<file path="config.mk">
export PLATFORM = ihp-sg13g2
export DESIGN_NAME = hash160_digest_tx_flat
export DESIGN_NICKNAME = d
export VERILOG_FILES = /design/src/rtl/hash160_digest_tx_if.sv /design/src/rtl/hash160_digest_tx.sv /design/src/flat_wrapper.sv
export SDC_FILE = /design/constraint.sdc
export NUM_CORES = 1
export LEC_CHECK = 0
export BUFFER_PORTS_ARGS = -buffer_cell sg13g2_buf_2
export CAP_MARGIN = 25
export CORE_ASPECT_RATIO = 1.4
export CORE_UTILIZATION = 40
export DETAILED_ROUTE_END_ITERATION = 7
export GPL_TIMING_DRIVEN = 0
export MAX_ROUTING_LAYER = Metal4
export SLEW_MARGIN = 20
export SYNTH_ARGS = -nofsm -noshare
export SYNTH_HDL_FRONTEND = slang
export SYNTH_SLANG_ARGS = --single-unit
</file>
<file path="constraint.sdc">
create_clock -name clk -period 1.29 [get_ports clk]
set_input_delay 0.0645 -clock clk [delete_from_list [all_inputs] [get_ports clk]]
set_output_delay 0.0645 -clock clk [all_outputs]
set_load 0.005 [all_outputs]
</file>
<file path="src/rtl/hash160_digest_tx_if.sv">
// Handshake bundle for the Hash160 digest transmitter. The digest input side and the byte output side share one bundle.
// slave = the transmitter itself; master = whatever drives it (upstream hasher plus downstream sink).
interface hash160_digest_tx_if #(
  parameter int DIGEST_W = 160,
  parameter int BYTE_W   = 8
);
  logic                i_valid;
  logic [DIGEST_W-1:0] i_digest;
  logic                o_ready;
  logic                i_flush;
  logic [BYTE_W-1:0]   o_byte;
  logic                o_valid;
  logic                o_last;
  logic                i_ready;

  modport master (
    output i_valid, i_digest, i_flush, i_ready,
    input  o_ready, o_byte, o_valid, o_last
  );

  modport slave (
    input  i_valid, i_digest, i_flush, i_ready,
    output o_ready, o_byte, o_valid, o_last
  );
endinterface

</file>
<file path="src/rtl/hash160_digest_tx.sv">
// Serializes one Hash160 digest into a valid/ready byte stream, MSB first, with o_last marking the final beat.
// Optional macro HASH160_TX_HEX_ASCII_EN: send each byte as two lowercase ASCII hex characters (2*NB beats).
module hash160_digest_tx #(
  parameter int DIGEST_W = 160,
  parameter int BYTE_W   = 8
) (
  input  logic                     clk,
  input  logic                     rst_n,
  hash160_digest_tx_if.slave       io_bus
);

  localparam int NB = DIGEST_W / BYTE_W;
`ifdef HASH160_TX_HEX_ASCII_EN
  localparam int NBEATS = 2 * NB;
`else
  localparam int NBEATS = NB;
`endif
  localparam int CNT_W = $clog2(2 * NB);
  localparam logic [CNT_W-1:0] LAST_CNT = CNT_W'(NBEATS - 1);

  typedef enum logic {IDLE, SEND} state_t;

  state_t              r_state;
  logic [DIGEST_W-1:0] r_shift;
  logic [CNT_W-1:0]    r_cnt;
  logic [BYTE_W-1:0]   r_byte;
  logic                r_valid;
  logic                r_last;

  logic [DIGEST_W-1:0] w_next_shift;
  logic [CNT_W-1:0]    w_next_cnt;
  logic [BYTE_W-1:0]   w_next_byte;
  logic [BYTE_W-1:0]   w_load_byte;

`ifdef HASH160_TX_HEX_ASCII_EN
  logic [BYTE_W-1:0]   w_top;

  function automatic logic [7:0] hex_char(input logic [3:0] n);
    return (n < 4'd10) ? (8'h30 + {4'h0, n}) : (8'h57 + {4'h0, n});
  endfunction
`endif

  // NOTE: every always_comb output gets a value on every path, so no latch is inferred.
  always_comb begin
    w_next_cnt = r_cnt + 1'b1;
`ifdef HASH160_TX_HEX_ASCII_EN
    // The shift register moves on only after the low-nibble beat of a byte.
    w_next_shift = r_cnt[0] ? (r_shift << BYTE_W) : r_shift;
    w_top        = w_next_shift[DIGEST_W-1 -: BYTE_W];
    w_next_byte  = hex_char(w_next_cnt[0] ? w_top[3:0] : w_top[7:4]);
    w_load_byte  = hex_char(io_bus.i_digest[DIGEST_W-1 -: 4]);
`else
    w_next_shift = r_shift << BYTE_W;
    w_next_byte  = w_next_shift[DIGEST_W-1 -: BYTE_W];
    w_load_byte  = io_bus.i_digest[DIGEST_W-1 -: BYTE_W];
`endif
  end

  // NOTE: sequential state uses non-blocking assignments only; the shift register is reset like any other flop.
  always_ff @(posedge clk or negedge rst_n) begin
    if (!rst_n) begin
      r_state <= IDLE;
      r_shift <= '0;
      r_cnt   <= '0;
      r_byte  <= '0;
      r_valid <= 1'b0;
      r_last  <= 1'b0;
    end else if (io_bus.i_flush) begin
      // Flush beats any handshake or accept happening at the same edge.
      r_state <= IDLE;
      r_cnt   <= '0;
      r_byte  <= '0;
      r_valid <= 1'b0;
      r_last  <= 1'b0;
    end else begin
      case (r_state)
        IDLE: begin
          if (io_bus.i_valid) begin
            r_state <= SEND;
            r_shift <= io_bus.i_digest;
            r_cnt   <= '0;
            r_byte  <= w_load_byte;
            r_valid <= 1'b1;
            r_last  <= (LAST_CNT == '0);
          end
        end
        SEND: begin
          if (io_bus.i_ready) begin
            if (r_last) begin
              r_state <= IDLE;
              r_cnt   <= '0;
              r_byte  <= '0;
              r_valid <= 1'b0;
              r_last  <= 1'b0;
            end else begin
              r_shift <= w_next_shift;
              r_cnt   <= w_next_cnt;
              r_byte  <= w_next_byte;
              r_last  <= (w_next_cnt == LAST_CNT);
            end
          end
        end
        default: r_state <= IDLE;
      endcase
    end
  end

  assign io_bus.o_ready = (r_state == IDLE);
  assign io_bus.o_byte  = r_byte;
  assign io_bus.o_valid = r_valid;
  assign io_bus.o_last  = r_last;

endmodule

</file>
<file path="src/flat_wrapper.sv">
// flat-port wrapper written by rule: the top's interface ports become plain ports
module hash160_digest_tx_flat 
#(
  parameter int DIGEST_W = 160,
  parameter int BYTE_W   = 8
)
  (clk, rst_n, io_bus_i_valid, io_bus_i_digest, io_bus_i_flush, io_bus_i_ready, io_bus_o_ready, io_bus_o_byte, io_bus_o_valid, io_bus_o_last);
  hash160_digest_tx_if #(.DIGEST_W(DIGEST_W), .BYTE_W(BYTE_W)) io_bus_i ();
  input  logic clk;
  input  logic rst_n;
  input wire logic [$bits(io_bus_i.i_valid)-1:0] io_bus_i_valid;
  input wire logic [$bits(io_bus_i.i_digest)-1:0] io_bus_i_digest;
  input wire logic [$bits(io_bus_i.i_flush)-1:0] io_bus_i_flush;
  input wire logic [$bits(io_bus_i.i_ready)-1:0] io_bus_i_ready;
  output wire logic [$bits(io_bus_i.o_ready)-1:0] io_bus_o_ready;
  output wire logic [$bits(io_bus_i.o_byte)-1:0] io_bus_o_byte;
  output wire logic [$bits(io_bus_i.o_valid)-1:0] io_bus_o_valid;
  output wire logic [$bits(io_bus_i.o_last)-1:0] io_bus_o_last;
  assign io_bus_i.i_valid = io_bus_i_valid;
  assign io_bus_i.i_digest = io_bus_i_digest;
  assign io_bus_i.i_flush = io_bus_i_flush;
  assign io_bus_i.i_ready = io_bus_i_ready;
  assign io_bus_o_ready = io_bus_i.o_ready;
  assign io_bus_o_byte = io_bus_i.o_byte;
  assign io_bus_o_valid = io_bus_i.o_valid;
  assign io_bus_o_last = io_bus_i.o_last;
  hash160_digest_tx #(.DIGEST_W(DIGEST_W), .BYTE_W(BYTE_W)) u_core (.clk(clk), .rst_n(rst_n), .io_bus(io_bus_i));
endmodule
</file>
==> reports/results.tsv, run 1 <==
metric	value	unit
outcome	finished with violations	
violations	fanout limit	
insertion_delay	0.38	ns
die_w	199	um
instances_no_fill	1408	
cap_violations	0	
ys_types	24	
hpwl	27500	um
timing.final.ws_setup	0.0579	ns
vias_per_cell	5.90	
ios	176	
grt_pass1_wl	59600	um
firstDrtPassIters	4	
drv_fanout	1	
antenna_found_initial	0	
root_buffer	buf_8	
fin_worst_skew	0.0215	ns
ant_nets	0	
area_growth	45.2	%
min_path_type	in2reg	
numCtsBuffers	49	
min_to	u_core.r_cnt[4]	
vias	8301	
clk_transition_reported_paths	0.03	ns
grt-ovfl-total	0	
worstHoldPathCells	5	
route.detailed.drc	0	
rr_endpoint	u_core.r_shift[38]	
first_global_vias	8750	
setup_violations	0	
timing.rr.start	u_core.r_state	
cp.required	1.54	ns
die_area	52600	um2
layout_min_cycle_time	1.23	ns
syn_nets	1076	
hold_start	io_bus_i_ready	
grt_setup_unrepaired	no	
wl_metal2	21300	um
ys_seq_area_share	55.0	%
path_class	reg2reg	
fin_crit_sh	95.5	%
crit_chain	buf_8 -> nand2b_2 -> a21o_1 -> buf_8 -> buf_16 -> buf_8 -> buf_4 -> buf_2 -> o21ai_1	
port_buffers	174	
hold_ws	0.0675	ns
powerDensity	742	nW/um2
postSynthCellCount	911	
grt_usage	13.5	%
tightest_slew	0.343	ns
slowest_stage	dfrbpq_1	
dpl_worst_slack	-0.433	ns
n_antenna_cell	0	
syn_area_per_cell	16.5	um2
end_kind	flip-flop	
cts_sinks	169	
max_stage_delay	0.18	ns
cellLeakagePower	1150	nW
crit_top_cell	buf_8	
synth_area	15100	um2
n_tap_cell	0	
cp_top_family	buffers and inverters	
tritoncts	done	
cts_buffer_depth	3	
relSlewSlack	86.3	%
arrival	1.48	ns
fin_total_pwr	16.2	mW
coreArea	37100	um2
ir_drop	10200	uV
routedWlPerCell	27.3	um
hold_violations	0	
wl	38500	um
clock.fmax	0.812	GHz
yosys_warnings	1	
num-nets-final	1566	
die_y	265	um
crit_buf_inv	6	
drt_iter0_drc	495	
rrSetupSlack	0.06	ns
drv_slew	0	
r2r_cells	9	
dp.cells	1186	
wl_metal3	15200	um
drive_gt1_share	22.9	%
routabilityCongestion	0.662	
num_rows	60	
grt_max_degree	17	
initial_utilization	40.6	%
start_kind	flip-flop	
worst-path-max-fanout	8	
htreeDepth	5	
synth-seq-cells	169	
wl_metal4	1990	um
==> state kept, by name (all words and copies together), names as in the netlist <==
register and count:
u_core.io_bus.o_byte 8, u_core.r_cnt 6, u_core.io_bus.o_valid 1, u_core.io_bus.o_last 1, u_core.r_shift 152, u_core.r_state 1
==> worst max-delay path by stage <==
stage / endpoint / startpoint / slack [ns] / cells past startpoint
global placement: u_core.r_shift[59] / rst_n / -1.18 / 1
finish: u_core.r_shift[38] / u_core.r_state / 0.06 / 9
detailed placement: u_core.r_shift[99] / u_core.r_state / -0.43 / 10
CTS: u_core.r_shift[99] / u_core.r_state / 0.002 / 9
floorplan: u_core.r_shift[120] / u_core.r_state / 0.35 / 7
global route: u_core.r_shift[115] / u_core.r_state / 0.0009 / 10
==> synthesized netlist by cell type (all sizes together) <==
cell | instances | share of area [%]
a21o | 5 | 0.42
a21oi | 147 | 8.9
a22oi | 8 | 0.58
and2 | 145 | 8.7
and4 | 1 | 0.096
buf | 73 | 6.4
dfrbpq | 169 | 55
inv | 3 | 0.11
mux2 | 2 | 0.24
nand2 | 179 | 8.6
nand2b | 4 | 0.28
nand3 | 4 | 0.24
nand3b | 2 | 0.17
nor2 | 2 | 0.096
nor2b | 2 | 0.12
nor3 | 3 | 0.18
nor4 | 3 | 0.22
o21ai | 158 | 9.5
or4 | 1 | 0.096
==> through the flow <==
step / TNS (ns) / cell area (um2) / util, %
final: 0 / 21900 / 58.9
after global routing: 0 / 21900 / 58.9
after CTS: 0 / 21700 / 58.5
after detailed placement: -38.47 / 17400 / 46.8
after global placement: -188.65 / 16600 / 44.8
after floorplan: 0 / 15100 / -
==> cells in the final DEF, fill, tap and decap left out, types with 17 or more instances in the layout <==
cell	Yosys	layout
buf_2	15	214
nand2_1	179	179
dfrbpq_1	169	169
dlygate4sd3_1	0	163
o21ai_1	158	158
a21oi_1	147	146
and2_1	145	145
buf_1	24	79
buf_8	15	54
buf_4	18	34
buf_16	1	17
==> tightest hold or removal path, delay by kind of cell <==
kind	cells	cell delay, ns
buffers and inverters	2	0.14
AO/OA/AOI/OAI	2	0.14
AND/OR/NAND/NOR	1	0.06
==> where the power goes <==
group / internal [mW] / switching, mW / total, mW
clock network: 3.70 / 1.76 / 5.46
logic: 1.08 / 0.987 / 2.07
registers: 8.38 / 0.320 / 8.70
==> timing repair <==
action	in CTS	in global routing
gates resized for setup	41	33
setup endpoints to repair	134	98
hold buffers	163	0
hold endpoints to repair	162	0
pin swaps	0	5
setup buffers	0	1
==> area by class of cell <==
class                      count  area, um2
timing repair buffer         439       5210
sequential                   169       8280
fill                        1914      15300
buffer                        73       1000
inverter                       3       16.3
multi-input combinational    666       5810
clock inverter                 9       49.0
clock buffer                  49       1500
==> logic make-up (layout without fill, tap and decap cells) <==
| group | after synthesis | in the layout | synth area share (%) |
|---|---|---|---|
| multiplexers | 2 | 2 | 0.241 |
| flip-flops | 169 | 169 | 55.0 |
| AO/OA/AOI/OAI | 318 | 318 | 19.4 |
| AND/OR/NAND/NOR | 346 | 346 | 18.9 |
| buffers and inverters | 76 | 573 | 6.55 |
==> routing by layer <==
| metal | global-route usage (%) | vias to the layer above | part of all wire, % |
|---|---|---|---|
| Metal1 | - | 4209 | - |
| Metal2 | 26.2 | 3852 | 55 |
| Metal3 | 13.8 | 240 | 40 |
| Metal4 | 0.526 | 0 | 5.2 |
| Metal5 | - | - | 0 |
Power figures use the tool's default switching activity.
==> run 2: changes to the inputs <==
Clock period 1.29 ns to 1.4 ns, I/O delays scaled along.
==> reports/results.tsv, run 2 (same netlist as run 1, synthesis figures left out) <==
metric	value	unit	change
violations	fanout limit		
drive_gt1_share	20.9	%	-2.0 points
r2r_cells	9		unchanged
layout_min_cycle_time	1.33	ns	+0.102 ns
rrSetupSlack	0.07	ns	about the same
num-nets-final	1565		-0.064%
cp.required	1.64	ns	+0.10 ns
coreArea	37100	um2	unchanged
vias_per_cell	5.90		about the same
area_growth	44.0	%	
max_stage_delay	0.18	ns	about the same
dpl_worst_slack	-0.323	ns	+0.110 ns
final_cell_mix	buf_2 (203), nand2_1 (179), dfrbpq_1 (169)		
root_buffer	buf_8		
min_path_type	in2reg		
crit_path_end	u_core.r_shift[106]		
ir_drop	9370	uV	-7.9%
wl_metal2	21500	um	+1.0%
fin_worst_skew	0.0238	ns	+0.00229 ns
clk_transition_reported_paths	0.03	ns	about the same
cts_buffer_depth	3		unchanged
n_tap_cell	0		unchanged
tritoncts	done		
ant_nets	0		unchanged
fin_util	58.4	%	-0.50 points
wl	38500	um	about the same
mostFrequentLayoutCell	buf_2		
n_antenna_cell	0		unchanged
initial_utilization	40.6	%	unchanged
hold_ws	0.0566	ns	-0.0109 ns
vias	8296		-0.060%
outcome	finished with violations		
die_w	199	um	unchanged
firstDrtPassIters	4		unchanged
drv_fanout	1		unchanged
grt_setup_unrepaired	no		
cellLeakagePower	1160	nW	+0.31%
wl_metal4	1880	um	-5.5%
htreeDepth	5		unchanged
grt-ovfl-total	0		unchanged
fin_area	21700	um2	-0.85%
grt_max_degree	17		unchanged
die_area	52600	um2	unchanged
grt_pass1_wl	59700	um	+0.28%
path_class	reg2reg		
rr_endpoint	u_core.r_shift[106]		
end_kind	flip-flop		
timing.rr.start	u_core.r_state		
crit_start	u_core.r_state		
antenna_found_initial	0		unchanged
hold_violations	0		unchanged
relSlewSlack	86.2	%	-0.14 points
numCtsBuffers	49		unchanged
largest_register_ffs	152		unchanged
grt_usage	13.6	%	+0.051 points
routedWlPerCell	27.4	um	+0.17%
port_buffers	174		unchanged
powerDensity	689	nW/um2	-7.2%
wl_metal3	15200	um	-0.44%
tightest_slew	0.346	ns	+0.00360 ns
route.detailed.drc	0		unchanged
regMostFlops	u_core.r_shift		
fin_total_pwr	14.9	mW	-8.0%
crit_buf_inv	6		unchanged
crit_top_cell	buf_8		
fin_crit_sh	95.3	%	-0.23 points
slowest_stage	dfrbpq_1		
placed_area	17400	um2	unchanged
routabilityCongestion	0.662		unchanged
drv_slew	0		unchanged
crit_chain	buf_8 -> nand2b_2 -> a21o_1 -> buf_8 -> buf_8 -> buf_4 -> buf_8 -> buf_1 -> o21ai_1		
setup_violations	0		unchanged
arrival	1.57	ns	+0.09 ns
worst-path-max-fanout	8		unchanged
cts_setup_buffers	0		unchanged
start_kind	flip-flop		
cap_violations	0		unchanged
clock.fmax	0.750	GHz	-7.6%
hpwl	27500	um	unchanged
fill_cells	1943		+1.5%
first_global_vias	8763		+0.15%
timing.final.ws_setup	0.0661	ns	+0.00817 ns
ios	176		unchanged
die_y	265	um	unchanged
num_rows	60		unchanged
cts_sinks	169		unchanged
path_depth	9		unchanged
drt_iter0_drc	488		-1.4%
insertion_delay	0.39	ns	about the same
cp_top_family	buffers and inverters		
run 2: cell count changes in the layout (fill, tap and decap cells not counted), moves of 4 or more:
cell,change
buf_4,-11
buf_1,+25
buf_8,-4
buf_2,-11
run 2: layout make-up:
cell class	instances	area (um2)	share of cell area, %
Buffer	73	985	4.54
Clock buffer	49	1500	6.94
Clock inverter	9	49.0	0.226
Inverter	3	16.3	0.0753
Multi-Input combinational cell	666	5790	26.7
Sequential cell	169	8280	38.2
Timing Repair Buffer	438	5050	23.3
run 2: metrics by stage:
step | setup TNS (ns) | instances
final | 0 | 1407
after detailed placement | -24.42 | 1186
after floorplan | 0 | 911
after global routing | 0 | 1407
after global placement | -170.99 | 1085
after CTS | 0 | 1407
run 2: power breakdown:
part           internal [mW]  switching (mW)
logic                  0.958           0.904
clock network           3.41            1.64
registers               7.73           0.298
total                   12.1            2.84
run 2: what timing repair did:
item	CTS	global route
pin swaps	0	1
gates resized for setup	14	15
endpoints found under the setup margin	122	91
hold buffers	163	0
hold endpoints to repair	162	0
run 2: worst min-delay path: cells and delay by family:
kind | cells | cell delay, ns
AOI/OAI and AO/OA | 2 | 0.13
and+or+nand+nor | 1 | 0.05
buffers and inverters | 2 | 0.13
run 2: worst min-delay path by stage:
| stage | slack (ns) | depth (start not counted) | endpoint | startpoint |
|---|---|---|---|---|
| finish | 0.06 | 5 | u_core.r_cnt[4] | io_bus_i_ready |
| global placement | 0.24 | 2 | u_core.r_state | io_bus_i_flush |
| CTS | 0.03 | 5 | u_core.r_cnt[4] | io_bus_i_ready |
| floorplan | 0.17 | 0 | u_core.io_bus.o_byte[0] | rst_n |
| global route | 0.06 | 5 | u_core.r_cnt[4] | io_bus_i_ready |
| detailed placement | 0.25 | 3 | u_core.r_shift[6] | io_bus_i_digest[6] |
run 2: layer usage:
| metal | part of all wire [%] | GRT usage [%] | up-vias |
|---|---|---|---|
| Metal1 | - | - | 4209 |
| Metal3 | 39 | 13.8 | 231 |
| Metal2 | 56 | 26.2 | 3856 |
| Metal5 | 0 | - | - |
| Metal4 | 4.9 | 0.584 | 0 |
==> run 3: changes to the inputs <==
--- a/config.mk
+++ b/config.mk
@@ -6,4 +6,5 @@
 export NUM_CORES = 1
 export LEC_CHECK = 0
+export ABC_AREA = 1
 export BUFFER_PORTS_ARGS = -buffer_cell sg13g2_buf_2
 export CAP_MARGIN = 25
==> constraint.sdc (replaced) <==
create_clock -name clk -period 1.4 [get_ports clk]
set_input_delay 0.07 -clock clk [delete_from_list [all_inputs] [get_ports clk]]
set_output_delay 0.07 -clock clk [all_outputs]
set_load 0.1 [all_outputs]
==> reports/results.tsv, run 3 <==
metric	value	unit	change
dp.cells	1324		+12%
routabilityCongestion	0.697		+5.4%
grt_max_degree	17		unchanged
cp.required	1.65	ns	about the same
synth_most_common_cell	dfrbpq_1		
min_to	u_core.r_shift[131]		
crit_start	u_core.r_state		
tritoncts	done		
ios	176		unchanged
r2r_cells	10		+1
first_global_vias	8971		+2.4%
yosysTopAreaCell	dfrbpq_1		
cts_setup_buffers	0		unchanged
fin_area	22400	um2	+3.1%
drive_gt1_share	20.6	%	-0.33 points
n_tap_cell	0		unchanged
syn_nets	1217		+13%
syn_area_per_cell	15.0	um2	-9.4%
synth_area	15800	um2	+4.6%
port_buffers	175		+0.57%
worstHoldPathCells	5		unchanged
rr_endpoint	u_core.r_shift[97]		
root_buffer	buf_8		
n_antenna_cell	0		unchanged
mostFrequentLayoutCell	buf_2		
layout_min_cycle_time	1.32	ns	-0.0127 ns
worst-path-max-fanout	8		unchanged
num-nets-final	1704		+8.9%
hpwl	28700	um	+4.4%
synth-seq-cells	169		unchanged
min_path_type	in2reg		
coreArea	38500	um2	+3.8%
grt_pass1_wl	61300	um	+2.7%
final_cell_mix	buf_2 (217), inv_1 (170), dfrbpq_1 (169)		
wl	40100	um	+4.2%
synth_area_leaders	dfrbpq_1 (53%), o21ai_1 (9.3%), a21oi_1 (8.6%)		
insertion_delay	0.38	ns	about the same
timing.rr.start	u_core.r_state		
grt_usage	13.6	%	+0.039 points
arrival	1.57	ns	about the same
ir_drop	11400	uV	+22%
wl_metal4	1920	um	+2.2%
synth_commonest_cells	dfrbpq_1 (169), o21ai_1 (162), inv_1 (161)		
setup_violations	0		unchanged
firstDrtPassIters	4		unchanged
route.detailed.drc	0		unchanged
relSlewSlack	88.3	%	+2.1 points
outcome	finished with violations		
finalSetupTns	0	ns	unchanged
rrSetupSlack	0.08	ns	about the same
drv_slew	0		unchanged
htreeDepth	5		unchanged
drt_iter0_drc	502		+2.9%
drv_fanout	1		unchanged
vias	8736		+5.3%
numCtsBuffers	49		unchanged
hold_violations	0		unchanged
fill_cells	2015		+3.7%
instances_no_fill	1546		+9.9%
start_kind	flip-flop		
regArea	8280	um2	unchanged
wl_metal2	21500	um	+0.14%
fin_crit_sh	94.4	%	-0.91 points
multi_input_comb_area	5420	um2	-6.5%
area_growth	41.9	%	
violations	fanout limit		
num_rows	61		+1.7%
path_class	reg2reg		
powerDensity	704	nW/um2	+2.2%
grt-ovfl-total	0		unchanged
tightest_slew	0.294	ns	-0.0526 ns
cellLeakagePower	1210	nW	+4.5%
placed_area	18000	um2	+3.9%
synth_ff_type	dfrbpq_1		
ys_seq_area_share	52.5	%	-2.4 points
wl_metal3	16700	um	+10%
cap_violations	0		unchanged
cts_buffer_depth	3		unchanged
initial_utilization	40.9	%	+0.35 points
vias_per_cell	5.65		-4.2%
die_w	203	um	+1.9%
clk_transition_reported_paths	0.03	ns	about the same
ys_types	25		+4.2%
postSynthCellCount	1052		+15%
fin_worst_skew	0.0130	ns	-0.0108 ns
synth_top_cell_area_share	52.5	%	-2.4 points
end_kind	flip-flop		
largest_register_ffs	152		unchanged
clock.fmax	0.757	GHz	+0.96%
routedWlPerCell	25.9	um	-5.2%
yosys_warnings	1		unchanged
grt_setup_unrepaired	no		
regMostFlops	u_core.r_shift		
die_y	270	um	+2.0%
ant_nets	0		unchanged
hold_start	io_bus_i_digest[131]		
antenna_found_initial	0		unchanged
cts_sinks	169		unchanged
die_area	54700	um2	+3.9%
==> run 3: cell types whose count changed in the layout (fill, tap and decap cells not counted), moves of 15 or more <==
cell,change
and2_1,-144
buf_1,-20
buf_4,-15
buf_8,+16
inv_1,+158
nand2_1,-28
nor2_1,+149
==> run 3: metal layers <==
metal / track usage [%] / part of all wire (%) / up-vias
Metal5: - / 0 / -
Metal1: - / - / 4471
Metal4: 0.521 / 4.8 / 0
Metal3: 14.1 / 42 / 247
Metal2: 26.1 / 54 / 4018
==> run 3: kinds of logic after synthesis <==
logic type | synth area share [%]
AND/OR/NAND/NOR | 15.5
XOR/XNOR | 0.0921
AO/OA/AOI/OAI | 18.8
buffers and inverters | 13.1
flip-flops | 52.5
==> run 3: critical path, stage by stage, from the launching register on <==
cell	delay [ns]
dfrbpq_1	0.19
buf_8	0.08
buf_8	0.07
buf_4	0.13
buf_2	0.11
buf_4	0.13
buf_2	0.10
buf_1	0.17
a21oi_1	0.11
nand2_1	0.06
o21ai_1	0.05
==> run 3: cell type report <==
class	instances	share of cell area (%)
Sequential cell	169	37.0
Multi-Input combinational cell	650	24.2
Timing Repair Buffer	436	22.5
Clock buffer	49	6.73
Buffer	70	5.23
Inverter	163	4.02
Clock inverter	9	0.219
==> run 3: repair_timing <==
item | 4_1_cts | 5_1_grt
setup endpoints to repair | 133 | 103
hold buffers | 162 | 0
resized for setup | 11 | 22
endpoints found under the hold margin | 161 | 0
==> run 3: power by group <==
part | switching (mW) | internal [mW] | total (mW)
sequential | 0.175 | 7.96 | 8.13
combinational | 1.46 | 1.15 | 2.61
clock | 1.60 | 3.41 | 5.01
==> run 3: how the worst max path moves through the flow <==
| stage | cells past startpoint | slack [ns] | end |
|---|---|---|---|
| after floorplan | 7 | 0.26 | u_core.r_shift[100] |
| after global placement | 1 | -1.07 | u_core.r_shift[90] |
| after detailed placement | 11 | -0.32 | u_core.r_shift[32] |
| after CTS | 10 | 0.005 | u_core.r_shift[106] |
| after global routing | 10 | 0.004 | u_core.r_shift[92] |
| final | 10 | 0.08 | u_core.r_shift[97] |
==> run 3: metrics by stage <==
| step | power [mW] | hold slack (ns) | utilization, % | setup WS, ns |
|---|---|---|---|---|
| floorplan | 9.64 | 0.167 | - | 0.257 |
| global placement | 10.3 | 0.244 | 45.0 | -1.07 |
| detailed placement | 10.4 | 0.248 | 46.9 | -0.320 |
| CTS | 15.7 | 0.00327 | 57.8 | 0.00455 |
| global route | 16.4 | 0.0159 | 58.0 | 0.00389 |
| finish | 15.7 | 0.0102 | 58.0 | 0.0788 |
